## src/rtl/clk_div_bank.sv

```systemverilog
// clk_div_bank: NUM_CH independent programmable 50%-duty clock dividers with glitch-free divisor reload; `CLKDIV_SYNC_EN enables syncReq phase alignment
module clk_div_bank #(
  parameter int NUM_CH = 4,
  parameter int CNT_W = 16,
  parameter int DEFAULT_DIV = 1,
  localparam int CH_W = (NUM_CH > 1) ? $clog2(NUM_CH) : 1
) (
  input  logic              inClk,
  input  logic              inRstN,
  input  logic              cfgWr,
  input  logic [CH_W-1:0]   cfgCh,
  input  logic [CNT_W-1:0]  cfgDiv,
  input  logic              syncReq,
  output logic [NUM_CH-1:0] outClk,
  output logic [NUM_CH-1:0] outTick,
  output logic [NUM_CH-1:0] cfgPend
);
  logic sync_en;
`ifdef CLKDIV_SYNC_EN
  assign sync_en = syncReq;
`else
  logic unused_sync;
  assign unused_sync = syncReq;
  assign sync_en = 1'b0;
`endif
  for (genvar i = 0; i < NUM_CH; i++) begin : g_ch
    logic [CNT_W-1:0] act_q, act_d, pend_q, pend_d, cnt_q, cnt_d;
    logic pflag_q, pflag_d, clk_q, clk_d, tick_q, tick_d;
    logic wr_hit, run, at_end, apply;
    // Staged divisor applies only on a falling toggle, on a stopped channel, or on a sync, so no phase is ever shortened
    always_comb begin
      wr_hit = cfgWr && (cfgCh == CH_W'(i));
      run = act_q != '0;
      at_end = run && (cnt_q == act_q - CNT_W'(1));
      apply = pflag_q && (!run || sync_en || (at_end && clk_q));
      act_d = apply ? pend_q : act_q;
      pend_d = wr_hit ? cfgDiv : pend_q;
      pflag_d = wr_hit || (pflag_q && !apply);
      cnt_d = (run && !sync_en && !at_end) ? cnt_q + CNT_W'(1) : '0;
      clk_d = run && !sync_en && (at_end ? !clk_q : clk_q);
      tick_d = run && !sync_en && at_end && !clk_q;
    end
    // Channel state register; reset loads DEFAULT_DIV with the output parked low
    always_ff @(posedge inClk or negedge inRstN) begin
      if (!inRstN) begin
        act_q <= CNT_W'(DEFAULT_DIV);
        pend_q <= '0;
        cnt_q <= '0;
        pflag_q <= 1'b0;
        clk_q <= 1'b0;
        tick_q <= 1'b0;
      end else begin
        act_q <= act_d;
        pend_q <= pend_d;
        cnt_q <= cnt_d;
        pflag_q <= pflag_d;
        clk_q <= clk_d;
        tick_q <= tick_d;
      end
    end
    assign outClk[i] = clk_q;
    assign outTick[i] = tick_q;
    assign cfgPend[i] = pflag_q;
  end
endmodule

```

## config.mk

```make
export PLATFORM = asap7
export DESIGN_NAME = clk_div_bank
export DESIGN_NICKNAME = d
export VERILOG_FILES = /design/src/rtl/clk_div_bank.sv
export SDC_FILE = /design/constraint.sdc
export NUM_CORES = 1
export LEC_CHECK = 0
export BUFFER_PORTS_ARGS = -buffer_cell BUFx3_ASAP7_75t_R
export CORE_ASPECT_RATIO = 1.25
export CORE_MARGIN = 0.5
export CORE_UTILIZATION = 30
export CORNER = BC
export DETAILED_ROUTE_END_ITERATION = 12
export GPL_TIMING_DRIVEN = 0
export PLACE_DENSITY = 0.59
export SETUP_SLACK_MARGIN = 50.0
export SLEW_MARGIN = 40
export SYNTH_ARGS = -nofsm -noshare
export SYNTH_HDL_FRONTEND = slang
export SYNTH_SLANG_ARGS = --single-unit
```

## constraint.sdc

```tcl
# times in ps, capacitances in fF
create_clock -name inClk -period 260 [get_ports inClk]
set_input_delay 26 -clock inClk [delete_from_list [all_inputs] [get_ports inClk]]
set_output_delay 26 -clock inClk [all_outputs]
set_load 0.5 [all_outputs]
```

==> run summary, run 1 <==
- status: finished with violations
- violations in the final reports: setup timing
- post-synthesis sequential area ratio: 42.5%
- number of filler cells placed in the layout: 2,808
- cell area after technology mapping: 182 sq um
- residual DRC count: 0
- clock-pin transition on the worst setup and hold timing paths: 14 ps
- Net count, final: 1,714
- class of the most critical setup path: register to register
- Period Utilization, post-route: 111%
- number of sinks driven by the clock tree: 204
- Place WS: -39.4 ps
- via count of the first global-routing pass: 11.9k
- PD cells: 28,800 mW/mm^2
- weighted congestion at the end of routability-driven global placement: 0.538
- number of synthesis warnings: 1
- transition at the pin with the smallest max-transition slack: 184 ps
- vias per cell: 6.64
- sequential cell area: 77.3 sq um
- first-pass iteration count of the detailed router: 4
- share of post-route cells with drive strength above 1: 37.9%
- starting density of the core: 30.4%
- leading area contributor after synthesis: DFFASRHQNx1_ASAP7_75t_R
- final clock skew: 5.58 ps
- half-perimeter wire length of the detailed placement result: 2.63 mm
- max-capacitance violation count: 0
- row count: 101
- die boundary height: 28.5 um
- standard cell with the maximum stage delay on the critical path: DFFASRHQNx1_ASAP7_75t_R
- ordered cell list for the critical path: AND3x4 > BUFx6f > AND5x2 > XNOR2x2 > OR4x1 > OR5x1 > BUFx6f > BUFx12f > NAND3x1 > OA21x2
- asr flop ratio synth: 100%
- ANT cells: 0
- total number of vias: 12.6k
- Remaining Overflow, GRT: 0
- total clock buffers created by CTS: 13
- fin worst setup slack: -27.5 ps
- relative slew slack: 42.4%
- worst hold path endpoint: g_ch[2].pend_q[7]$_DFFE_PN0P_
- startpoint of the most critical register-to-register path: g_ch[2].act_q[1]$_DFFE_PN0P_
- sort of element at the end of the critical path: register
- length in cells of the worst reg-to-reg path: 10
- TritonCTS clock tree: built
- clock latency of the later-clocked register in the worst-skew pair: 62 ps
- Leakage Power: 0.140 uW
- Max Buffers Root-to-Sink: 3
- post-layout min period: 288 ps
- number of cells produced by synthesis: 1,249
- Clk Tree Root Cell: BUFx8_ASAP7_75t_R
- count of final max-slew check failures: 0
- maximum operating frequency: 3480 MHz
- highest cell delay on the worst timing path: 55 ps
- classification of the worst-slack hold path: input port to register
- Total Die Area: 657 sq um
- syn avg cell area: 0.146 sq um
- core region area: 599 sq um
- pin count of the biggest net entering global routing: 66
- routed length per placed instance: 2.02 um
- startpoint of the tightest hold check path: cfgDiv[7]
- data required time of the critical path: 306 ps
- flip-flop and latch count after synthesis: 204
- number of stages on the worst hold path: 4
- worst reg2reg setup slack: -28 ps
- total wirelength of the detailed-routed design: 3.83 mm
- critical-path maximum fanout: 5
- number of distinct standard cells referenced by the synthesized netlist: 42
- critical path startpoint category: register
- final-report hold violation count: 0
- prevailing post-synth register cell: DFFASRHQNx1_ASAP7_75t_R
- die extent in x: 23.0 um
- number of buffers added on ports: 32
- highest ir drop seen on vdd: 7420 uV
- overall power: 6590 uW
- number of H-tree branching levels: 1
- multi-input gate area in the final layout: 96.3 sq um
- number of I/O pins: 34
- first-pass GRT wire length: 6.07 mm
- Detailed Route Iter0 Violations: 238
- setup repair after global routing missed its margin: true
- count of antenna-violating nets left after detailed routing: 0
- cell mode on critical path: BUFx6f_ASAP7_75t_R
- proportion of netlist area held by the largest area contributor: 42.5%
- largest cells by area after synthesis: DFFASRHQNx1_ASAP7_75t_R (42%), AO21x1_ASAP7_75t_R (5.8%), XNOR2x2_ASAP7_75t_R (5.3%)
- synth-to-layout area growth: 25.8%
- Finish-stage setup viols: 123
- Worst Path Arrival: 333 ps
- GRT Total Usage: 7.00%
- endpoint of the most critical register-to-register path: g_ch[2].act_q[6]$_DFFE_PN0P_
## cells in the mapped netlist (8+ instances only)
| library cell | instances |
|---|---|
| BUFx2_ASAP7_75t_R | 60 |
| OA211x2_ASAP7_75t_R | 11 |
| AND4x1_ASAP7_75t_R | 38 |
| OR2x2_ASAP7_75t_R | 21 |
| AO21x1_ASAP7_75t_R | 120 |
| AND5x2_ASAP7_75t_R | 9 |
| AND3x1_ASAP7_75t_R | 75 |
| BUFx3_ASAP7_75t_R | 16 |
| OAI21x1_ASAP7_75t_R | 17 |
| AND2x2_ASAP7_75t_R | 42 |
| OR5x1_ASAP7_75t_R | 8 |
| OR3x1_ASAP7_75t_R | 59 |
| AOI21x1_ASAP7_75t_R | 27 |
| XOR2x2_ASAP7_75t_R | 48 |
| AND5x1_ASAP7_75t_R | 16 |
| OA21x2_ASAP7_75t_R | 75 |
| NOR2x1_ASAP7_75t_R | 90 |
| OR4x1_ASAP7_75t_R | 8 |
| DFFASRHQNx1_ASAP7_75t_R | 204 |
| NAND2x1_ASAP7_75t_R | 72 |
| INVx1_ASAP7_75t_R | 102 |
| XNOR2x2_ASAP7_75t_R | 60 |
| NAND3x1_ASAP7_75t_R | 23 |
## logic make-up (layout without fill, tap and decap cells)
family / Yosys count / in the layout / synth area share [%]
AO/OA/AOI/OAI: 271 / 271 / 15.3
XOR/XNOR: 110 / 110 / 9.71
adder cells (fa/ha/maj): 1 / 1 / 0.0721
buffers and inverters: 189 / 434 / 6.61
flip-flops: 204 / 204 / 42.5
other: 1 / 204 / 0.0240
AND/OR/NAND/NOR: 473 / 474 / 25.7
## power by group
part / internal, uW / total, uW / switching, uW
registers: 1450 / 1780 / 328
clock network: 476 / 905 / 429
logic: 2300 / 3910 / 1600
## what timing repair did
item,4_1_cts,5_1_grt
endpoints found under the hold margin,109,0
pin swaps,78,41
setup endpoints to repair,142,142
cloned,12,1
resized for setup,91,22
setup buffers,121,19
hold buffers,37,0
## worst max path at each step
stage | end | depth (start not counted) | slack (ps) | from
final | g_ch[2].act_q[6]$_DFFE_PN0P_ | 10 | -28 | g_ch[2].act_q[1]$_DFFE_PN0P_
after global routing | g_ch[2].act_q[6]$_DFFE_PN0P_ | 10 | -35 | g_ch[2].act_q[1]$_DFFE_PN0P_
after CTS | g_ch[2].act_q[11]$_DFFE_PN0P_ | 10 | -25 | g_ch[2].act_q[1]$_DFFE_PN0P_
after detailed placement | g_ch[0].act_q[12]$_DFFE_PN0P_ | 9 | -39 | g_ch[0].act_q[2]$_DFFE_PN0P_
after global placement | g_ch[0].act_q[12]$_DFFE_PN0P_ | 9 | -40 | g_ch[0].act_q[2]$_DFFE_PN0P_
after floorplan | g_ch[2].act_q[10]$_DFFE_PN0P_ | 10 | -21 | g_ch[2].act_q[3]$_DFFE_PN0P_
## final cells by class
class                      count  area share [%]
timing repair buffer         224            9.52
clock buffer                  17            1.92
inverter                     102            1.97
sequential                   204            33.8
buffer                        87            4.12
clock inverter                 4           0.140
tap                          202            2.57
tie                          204            3.90
multi-input combinational    856            42.1
## worst max-delay path, delay by kind of cell (launching register included)
family          cells  cell delay [ps]
flops               1               55
compound gates      1               18
buf+inv             3               46
simple gates        5              124
xor+xnor            1               25
## state kept, by name (all words and copies together), names as in the netlist
name,cells
g_ch.tick_q,4
g_ch.clk_q,4
g_ch.pflag_q,4
g_ch.cnt_q,64
g_ch.pend_q,64
g_ch.act_q,64
## metrics by stage
| step | instances | TNS [ps] | hold slack (ps) | instance area, sq um | utilization [%] |
|---|---|---|---|---|---|
| floorplan | 1452 | -621 | 0.208 | 193 | - |
| global placement | 1686 | -2491 | 42.7 | 202 | 33.6 |
| detailed placement | 1689 | -2451 | 29.1 | 203 | 33.8 |
| CTS | 1880 | -1089 | 5.02 | 225 | 37.6 |
| global route | 1900 | -2044 | 4.62 | 229 | 38.2 |
| finish | 1900 | -1265 | 8.27 | 229 | 38.2 |
## placed cells by master, fill, tap and decap left out, drive strengths merged
cell type	count
AND3	75
OAI22	1
DFFASRHQN	204
NOR2	92
OAI21	17
NAND3	23
AOI21	27
OR5	8
XOR2	48
XNOR2	62
AO21	120
AO22	1
OA21	75
OA211	11
NAND2	72
AND2	42
NOR3	4
AOI211	6
MAJ	1
BUF	328
AO221	3
AND4	44
OR4	8
AO32	1
TIEHI	204
OR2	21
OA22	6
INV	106
OR3	59
AOI221	2
AND5	26
AO222	1
## routing by layer
| layer | routed length [um] | part of all wire (%) | track usage, % |
|---|---|---|---|
| M7 | 0 | 0 | 0 |
| M3 | 2180 | 57 | 16.4 |
| M5 | 58 | 1.5 | 1.12 |
| M4 | 194 | 5.1 | 0.570 |
| M2 | 1400 | 37 | 15.5 |
| M6 | 0 | 0 | 0 |
Power figures use the tool's default switching activity.
==> run 2: changes to the inputs <==
--- a/config.mk
+++ b/config.mk
@@ -5,6 +5,8 @@
 export SDC_FILE = /design/constraint.sdc
 export NUM_CORES = 1
 export LEC_CHECK = 0
+export ABC_AREA = 1
+export ABC_CLOCK_PERIOD_IN_PS = 260
 export BUFFER_PORTS_ARGS = -buffer_cell BUFx3_ASAP7_75t_R
 export CORE_ASPECT_RATIO = 1.25
 export CORE_MARGIN = 0.5
@@ -13,6 +15,7 @@
 export DETAILED_ROUTE_END_ITERATION = 12
 export GPL_TIMING_DRIVEN = 0
 export PLACE_DENSITY = 0.59
+export RECOVER_POWER = 50
 export SETUP_SLACK_MARGIN = 50.0
 export SLEW_MARGIN = 40
 export SYNTH_ARGS = -nofsm -noshare
==> run 2 against run 1 <==
The flow still finishes with violations (setup timing). Clock skew hardly changed. Final cell count is 11% higher. Critical path type unchanged. Sequential cell count stayed put.
==> run summary, run 2 <==
- status: finished with violations, unchanged
- violations in the final reports: setup timing, unchanged
- GRT Total Usage: 6.48%, was 7.00%
- post-layout min period: 280 ps, was 288 ps
- number of buffers added on ports: 32, unchanged
- largest cells by area after synthesis: DFFASRHQNx1_ASAP7_75t_R (39%), NAND2x1_ASAP7_75t_R (10%), NOR2x1_ASAP7_75t_R (8.0%), was DFFASRHQNx1_ASAP7_75t_R (42%), AO21x1_ASAP7_75t_R (5.8%), XNOR2x2_ASAP7_75t_R (5.3%)
- die boundary height: 29.8 um, was 28.5 um
- fin worst setup slack: -19.6 ps, was -27.5 ps
- clock-pin transition on the worst setup and hold timing paths: 14 ps, about the same
- Top Registers: g_ch.act_q: 64 flops, g_ch.cnt_q: 64 flops, g_ch.pend_q: 64 flops, unchanged
- relative slew slack: 5.62%, was 42.4%
- weighted congestion at the end of routability-driven global placement: 0.556, was 0.538
- Remaining Overflow, GRT: 0, unchanged
- classification of the worst-slack hold path: input port to register, unchanged
- dominant cell by count in the synthesized netlist: INVx1_ASAP7_75t_R, was DFFASRHQNx1_ASAP7_75t_R
- prevailing post-synth register cell: DFFASRHQNx1_ASAP7_75t_R, unchanged
- Finish-stage setup viols: 119, was 123
- Max Buffers Root-to-Sink: 3, unchanged
- core region area: 657 sq um, was 599 sq um
- critical path startpoint category: register, unchanged
- Net count, final: 1,918, was 1,714
- number of synthesis warnings: 1, unchanged
- PD cells: 32,500 mW/mm^2, was 28,800 mW/mm^2
- critical-path maximum fanout: 5, unchanged
- number of distinct standard cells referenced by the synthesized netlist: 37, was 42
- syn avg cell area: 0.134 sq um, was 0.146 sq um
- Period Utilization, post-route: 108%, was 111%
- max-capacitance violation count: 0, unchanged
- number of H-tree branching levels: 1, unchanged
- commonest cells after routing, fill and taps aside: INVx1_ASAP7_75t_R (244), NAND2x1_ASAP7_75t_R (212), DFFASRHQNx1_ASAP7_75t_R (204), TIEHIx1_ASAP7_75t_R (204), NOR2x1_ASAP7_75t_R (159), was DFFASRHQNx1_ASAP7_75t_R (204), TIEHIx1_ASAP7_75t_R (204), BUFx3_ASAP7_75t_R (164), AO21x1_ASAP7_75t_R (119), INVx1_ASAP7_75t_R (100)
- number of sinks driven by the clock tree: 204, unchanged
- Worst Path Arrival: 326 ps, was 333 ps
- ANT cells: 0, unchanged
- data required time of the critical path: 307 ps, was 306 ps
- Clk Tree Root Cell: BUFx8_ASAP7_75t_R, unchanged
- total number of vias: 12.6k, about the same
- die extent in x: 24.0 um, was 23.0 um
- row count: 106, was 101
- Detailed Route Iter0 Violations: 165, was 238
- residual DRC count: 0, unchanged
- count of final max-slew check failures: 0, unchanged
- Hold WS: 8.12 ps, was 8.27 ps
- most common library cell in the layout ignoring fill and taps: INVx1_ASAP7_75t_R
- leading area contributor after synthesis: DFFASRHQNx1_ASAP7_75t_R, unchanged
- via count of the first global-routing pass: 12.3k, was 11.9k
- starting density of the core: 30.2%, was 30.4%
- final clock skew: 5.55 ps, was 5.58 ps
- count of antenna-violating nets left after detailed routing: 0, unchanged
- Total Die Area: 714 sq um, was 657 sq um
- post-synthesis sequential area ratio: 39.0%, was 42.5%
- flip-flop and latch count after synthesis: 204, unchanged
- routed length per placed instance: 1.78 um, was 2.02 um
- highest ir drop seen on vdd: 8570 uV, was 7420 uV
- total clock buffers created by CTS: 13, unchanged
- TritonCTS clock tree: built, unchanged
- first-pass iteration count of the detailed router: 4, unchanged
- Leakage Power: 0.147 uW, was 0.140 uW
- final-report hold violation count: 0, unchanged
- synth-to-layout area growth: 24.6%, was 25.8%
- maximum operating frequency: 3580 MHz, was 3480 MHz
- transition at the pin with the smallest max-transition slack: 302 ps, was 184 ps
- setup repair after global routing missed its margin: true, unchanged
- class of the most critical setup path: register to register, unchanged
- first-pass GRT wire length: 6.10 mm, was 6.07 mm
- half-perimeter wire length of the detailed placement result: 2.75 mm, was 2.63 mm
- pin count of the biggest net entering global routing: 74, was 66
- number of I/O pins: 34, unchanged
- number of cells produced by synthesis: 1,476, was 1,249
- cell area after technology mapping: 198 sq um, was 182 sq um
- share of post-route cells with drive strength above 1: 28.4%, was 37.9%
- asr flop ratio synth: 100%, unchanged
- utilization after layout: 37.6%, was 38.2%
- most frequent cells after synthesis: INVx1_ASAP7_75t_R (260), NAND2x1_ASAP7_75t_R (228), DFFASRHQNx1_ASAP7_75t_R (204), NOR2x1_ASAP7_75t_R (181), OAI21x1_ASAP7_75t_R (97), was DFFASRHQNx1_ASAP7_75t_R (204), AO21x1_ASAP7_75t_R (120), INVx1_ASAP7_75t_R (102), NOR2x1_ASAP7_75t_R (90)
- clock latency of the later-clocked register in the worst-skew pair: 63 ps, was 62 ps
- vias per cell: 5.95, was 6.64
- overall power: 8030 uW, was 6590 uW
- sort of element at the end of the critical path: register, unchanged
- proportion of netlist area held by the largest area contributor: 39.0%, was 42.5%
- total wirelength of the detailed-routed design: 3.77 mm, was 3.83 mm
-- run 2: logic make-up (layout without fill, tap and decap cells) --
kind of cell	after synthesis	after routing	synth area share (%)
and+or+nand+nor	622	622	31.7
buffers and inverters	321	544	8.54
AOI/OAI and AO/OA	212	212	11.4
DFF	204	204	39.0
xor gates and xnor gates	116	116	9.38
other	1	204	0.0220
-- run 2: final cells by class --
type	count	area (sq um)
Tie cell	204	8.92
Buffer	58	6.74
Clock buffer	17	4.39
Sequential cell	204	77.3
Timing Repair inverter	1	0.117
Tap cell	212	6.18
Timing Repair Buffer	201	20.3
Multi-Input combinational cell	950	111
Inverter	263	12.2
Clock inverter	4	0.321
Fill cell	3105	410
-- run 2: final timing paths --
| kind | start | to | slack, ps | cells past startpoint |
|---|---|---|---|---|
| setup / recovery | g_ch[2].act_q[1]$_DFFE_PN0P_ | g_ch[2].act_q[8]$_DFFE_PN0P_ | -20 | 15 |
| hold / removal | cfgDiv[1] | g_ch[0].pend_q[1]$_DFFE_PN0P_ | 8 | 4 |
| setup reg to reg | g_ch[2].act_q[1]$_DFFE_PN0P_ | g_ch[2].act_q[8]$_DFFE_PN0P_ | -20 | 15 |
| hold reg to reg | g_ch[1].clk_q$_DFF_PN0_ | g_ch[1].clk_q$_DFF_PN0_ | 42 | 1 |
| max in group asynchronous | inRstN | g_ch[3].act_q[0]$_DFFE_PN1P_ | 113 | 5 |
| min in group asynchronous | inRstN | g_ch[2].act_q[0]$_DFFE_PN1P_ | 17 | 5 |
-- run 2: report_power, final --
group	total [uW]	internal [uW]	leakage, uW	switching (uW)
clock network	906	476	0.00452	430
registers	1750	1440	0.0225	313
logic	5370	2510	0.120	2850
total	8030	4430	0.147	3600
-- run 2: layer usage --
layer / track usage, % / routed length [um] / vias up
M1: - / - / 5128
M2: 13.3 / 1320 / 7104
M3: 15.9 / 2250 / 310
M4: 0.592 / 143 / 37
M5: 1.04 / 54 / 0
M6: 0 / 0 / 0
M7: 0 / 0 / -
-- run 2: worst max-delay path, cell delays in order (launching register included) --
cell	delay, ps
DFFASRHQNx1_ASAP7_75t_R	49
NAND2x2_ASAP7_75t_R	16
NOR2x2_ASAP7_75t_R	18
NAND2x2_ASAP7_75t_R	18
NOR2x1_ASAP7_75t_R	13
NAND2x1_ASAP7_75t_R	12
XOR2x2_ASAP7_75t_R	27
INVx2_ASAP7_75t_R	6
NAND2x2_ASAP7_75t_R	10
INVx2_ASAP7_75t_R	7
NAND2x1_ASAP7_75t_R	8
NOR2x1_ASAP7_75t_R	15
AOI21x1_ASAP7_75t_R	20
BUFx3_ASAP7_75t_R	24
OAI21x1_ASAP7_75t_R	9
NAND2x1_ASAP7_75t_R	8
-- run 2: repair_timing --
action                     in CTS  in global routing
gates resized for setup       131                 39
hold endpoints to repair      123                  0
gates cloned                   10                  1
setup endpoints to repair     143                141
pin swaps                      98                 64
hold buffers                   37                  0
setup buffers                  96                 22
-- run 2: metrics by stage --
| stage | setup slack, ps | TNS, ps | area (sq um) | cells |
|---|---|---|---|---|
| 2_1_floorplan | -44.7 | -2399 | 209 | 1679 |
| 3_3_place_gp | -75.8 | -5244 | 218 | 1923 |
| 3_5_place_dp | -77.9 | -5470 | 218 | 1925 |
| 4_1_cts | -19.9 | -1347 | 242 | 2089 |
| 5_1_grt | -30.1 | -2672 | 247 | 2114 |
| 6_report | -19.6 | -1451 | 247 | 2114 |
==> run 3: changes to the inputs <==
--- a/config.mk
+++ b/config.mk
@@ -16,6 +16,7 @@
 export GPL_TIMING_DRIVEN = 0
 export PLACE_DENSITY = 0.59
 export RECOVER_POWER = 50
+export REMOVE_ABC_BUFFERS = 1
 export SETUP_SLACK_MARGIN = 50.0
 export SLEW_MARGIN = 40
 export SYNTH_ARGS = -nofsm -noshare
==> run 3 against run 2 <==
The flow still finishes with violations (setup timing). Power rose by 1.1%. Setup slack improved by 0.88 ps. Sequential share of layout area rose by 0.69 points. Clock-buffer cell count rose by 3. Sequential power barely moved. Critical endpoint is now g_ch[2].act_q[0]$_DFFE_PN1P_.
==> run summary, run 3 (synthesis gave the netlist of run 2 again) <==
- final clock skew: 6.86 ps, was 5.55 ps
- fin worst setup slack: -18.7 ps, was -19.6 ps
- Total Die Area: 714 sq um, unchanged
- sort of element at the end of the critical path: register, unchanged
- total wirelength of the detailed-routed design: 3.72 mm, was 3.77 mm
- count of antenna-violating nets left after detailed routing: 0, unchanged
- vias per cell: 6.04, was 5.95
- Worst Path Arrival: 326 ps, about the same
- residual DRC count: 0, unchanged
- first-pass GRT wire length: 6.04 mm, was 6.10 mm
- routed wire length on M3: 2.16 mm, was 2.25 mm
- Routed M2 length: 1.32 mm, about the same
- clock latency of the later-clocked register in the worst-skew pair: 64 ps, was 63 ps
- most common library cell in the layout ignoring fill and taps: INVx1_ASAP7_75t_R, unchanged
- weighted congestion at the end of routability-driven global placement: 0.544, was 0.556
- non-filler instance count after layout: 2,080, was 2,114
- number of I/O pins: 34, unchanged
- commonest cells after routing, fill and taps aside: INVx1_ASAP7_75t_R (242), NAND2x1_ASAP7_75t_R (212), DFFASRHQNx1_ASAP7_75t_R (204), TIEHIx1_ASAP7_75t_R (204), NOR2x1_ASAP7_75t_R (156), was INVx1_ASAP7_75t_R (244), NAND2x1_ASAP7_75t_R (212), DFFASRHQNx1_ASAP7_75t_R (204), TIEHIx1_ASAP7_75t_R (204), NOR2x1_ASAP7_75t_R (159)
- cell mode on critical path: NAND2x1_ASAP7_75t_R
- final-report hold violation count: 0, unchanged
- die boundary height: 29.8 um, unchanged
- critical path startpoint category: register, unchanged
- GRT Total Usage: 6.37%, was 6.48%
- cell family with most CP delay: simple AND/OR/NAND/NOR gates, unchanged
- total number of vias: 12.6k, about the same
- Detailed Route Iter0 Violations: 173, was 165
- maximum operating frequency: 3590 MHz, was 3580 MHz
- class of the most critical setup path: register to register, unchanged
- Top Registers: g_ch.act_q: 64 flops, g_ch.cnt_q: 64 flops, g_ch.pend_q: 64 flops, unchanged
- utilization after layout: 36.8%, was 37.6%
- post-route setup TNS: -1219 ps, was -1451 ps
- synth-to-layout area growth: 21.9%, was 24.6%
- Net count, final: 1,882, was 1,918
- setup repair after global routing missed its margin: true, unchanged
- half-perimeter wire length of the detailed placement result: 2.56 mm, was 2.75 mm
- violations in the final reports: setup timing, unchanged
- Hold WS: 5.40 ps, was 8.12 ps
- ordered cell list for the critical path: NAND2x1 > NOR2x2 > NAND2x2 > NOR2x2 > NAND2x1 > XOR2x2 > INVx2 > NAND2x2 > INVx2 > NAND2x1 > NOR2x1 > AOI21x1 > BUFx3 > OAI21x1 > NAND2x1, was NAND2x2 > NOR2x2 > NAND2x2 > NOR2x1 > NAND2x1 > XOR2x2 > INVx2 > NAND2x2 > INVx2 > NAND2x1 > NOR2x1 > AOI21x1 > BUFx3 > OAI21x1 > NAND2x1
- buffers and inverters on the worst path: 3, unchanged
- M4 Routed Length: 191 um, was 143 um
- first-pass iteration count of the detailed router: 4, unchanged
- share of post-route cells with drive strength above 1: 27.1%, was 28.4%
- Clk Tree Root Cell: BUFx8_ASAP7_75t_R, unchanged
- post-layout min period: 279 ps, was 280 ps
- standard cell with the maximum stage delay on the critical path: DFFASRHQNx1_ASAP7_75t_R, unchanged
- Period Utilization, post-route: 107%, was 108%
- critical-path maximum fanout: 5, unchanged
- number of sinks driven by the clock tree: 204, unchanged
- Leakage Power: 0.138 uW, was 0.147 uW
- PD cells: 33,600 mW/mm^2, was 32,500 mW/mm^2
- Finish-stage setup viols: 124, was 119
- max-capacitance violation count: 0, unchanged
- count of final max-slew check failures: 0, unchanged
- number of buffers added on ports: 32, unchanged
- total clock buffers created by CTS: 14, was 13
- transition at the pin with the smallest max-transition slack: 279 ps, was 302 ps
- clock-pin transition on the worst setup and hold timing paths: 17 ps, was 14 ps
- TritonCTS clock tree: built, unchanged
- highest ir drop seen on vdd: 8880 uV, was 8570 uV
- Max Buffers Root-to-Sink: 3, unchanged
- ANT cells: 0, unchanged
- data required time of the critical path: 307 ps, about the same
- pin count of the biggest net entering global routing: 75, was 74
- overall power: 8120 uW, was 8030 uW
- highest cell delay on the worst timing path: 46 ps, was 49 ps
- via count of the first global-routing pass: 12.1k, was 12.3k
- starting density of the core: 30.2%, unchanged
- status: finished with violations, unchanged
- Remaining Overflow, GRT: 0, unchanged
- core region area: 657 sq um, unchanged
- relative slew slack: 12.9%, was 5.62%
- die extent in x: 24.0 um, unchanged
- number of H-tree branching levels: 1, unchanged
- row count: 106, unchanged
- routed length per placed instance: 1.79 um, was 1.78 um
- placed cell count: 1,870, was 1,925
- classification of the worst-slack hold path: input port to register, unchanged
==> run 3: final cells by class <==
cell class	count	area, sq um
repair inverters	2	0.248
repair buffers	220	21.4
well taps	212	6.18
tie cells	204	8.92
flip-flops and latches	204	77.3
clock inverters	4	0.656
inverters	263	12.0
clock buffers	20	5.15
multi-input cells	951	110
fillers	3103	415
==> run 3: report_power, final <==
part / internal (uW) / total, uW / switching [uW]
combinational: 2500 / 5320 / 2820
sequential: 1440 / 1780 / 335
clock: 560 / 1020 / 460
==> run 3: worst paths after layout <==
check / from / end / slack (ps) / cells after the start
max in group asynchronous: inRstN / g_ch[1].act_q[0]$_DFFE_PN1P_ / 12 / 5
worst min-delay path: cfgDiv[8] / g_ch[1].pend_q[8]$_DFFE_PN0P_ / 5 / 4
worst max-delay path: g_ch[2].act_q[3]$_DFFE_PN0P_ / g_ch[2].act_q[0]$_DFFE_PN1P_ / -19 / 15
worst min register to register: g_ch[1].clk_q$_DFF_PN0_ / g_ch[1].clk_q$_DFF_PN0_ / 40 / 1
min in group asynchronous: inRstN / g_ch[0].cnt_q[2]$_DFF_PN0_ / 47 / 4
worst max register to register: g_ch[2].act_q[3]$_DFFE_PN0P_ / g_ch[2].act_q[0]$_DFFE_PN1P_ / -19 / 15
==> run 3: what timing repair did <==
action | CTS | global route
hold endpoints to repair | 135 | 0
resized for setup | 86 | 69
pin swaps | 124 | 97
gates cloned | 7 | 1
hold buffers | 34 | 0
setup endpoints to repair | 144 | 141
setup buffers | 113 | 31
==> run 3: worst reg2reg max path, stage delays in order (launching register included) <==
cell and delay (ps):
DFFASRHQNx1_ASAP7_75t_R 46, NAND2x1_ASAP7_75t_R 19, NOR2x2_ASAP7_75t_R 21, NAND2x2_ASAP7_75t_R 20, NOR2x2_ASAP7_75t_R 11, NAND2x1_ASAP7_75t_R 10
XOR2x2_ASAP7_75t_R 27, INVx2_ASAP7_75t_R 6, NAND2x2_ASAP7_75t_R 10, INVx2_ASAP7_75t_R 7, NAND2x1_ASAP7_75t_R 9, NOR2x1_ASAP7_75t_R 15
AOI21x1_ASAP7_75t_R 20, BUFx3_ASAP7_75t_R 24, OAI21x1_ASAP7_75t_R 9, NAND2x1_ASAP7_75t_R 12
==> run 3: layer usage <==
metal  up-vias  share of wire (%)  global-route usage (%)
M1        5064                  -                       -
M2        7113                 35                    13.8
M3         351                 58                    14.9
M4          37                5.1                   0.801
M5           0                1.5                   0.994
M6           0                  0                       0
M7           -                  0                       0
==> run 3: through the flow <==
step	setup WS (ps)	area, sq um
4_1_cts	-18.4	235
6_report	-18.7	242
2_1_floorplan	-73.3	202
3_3_place_gp	-101	211
3_5_place_dp	-90.6	212
5_1_grt	-28.7	242
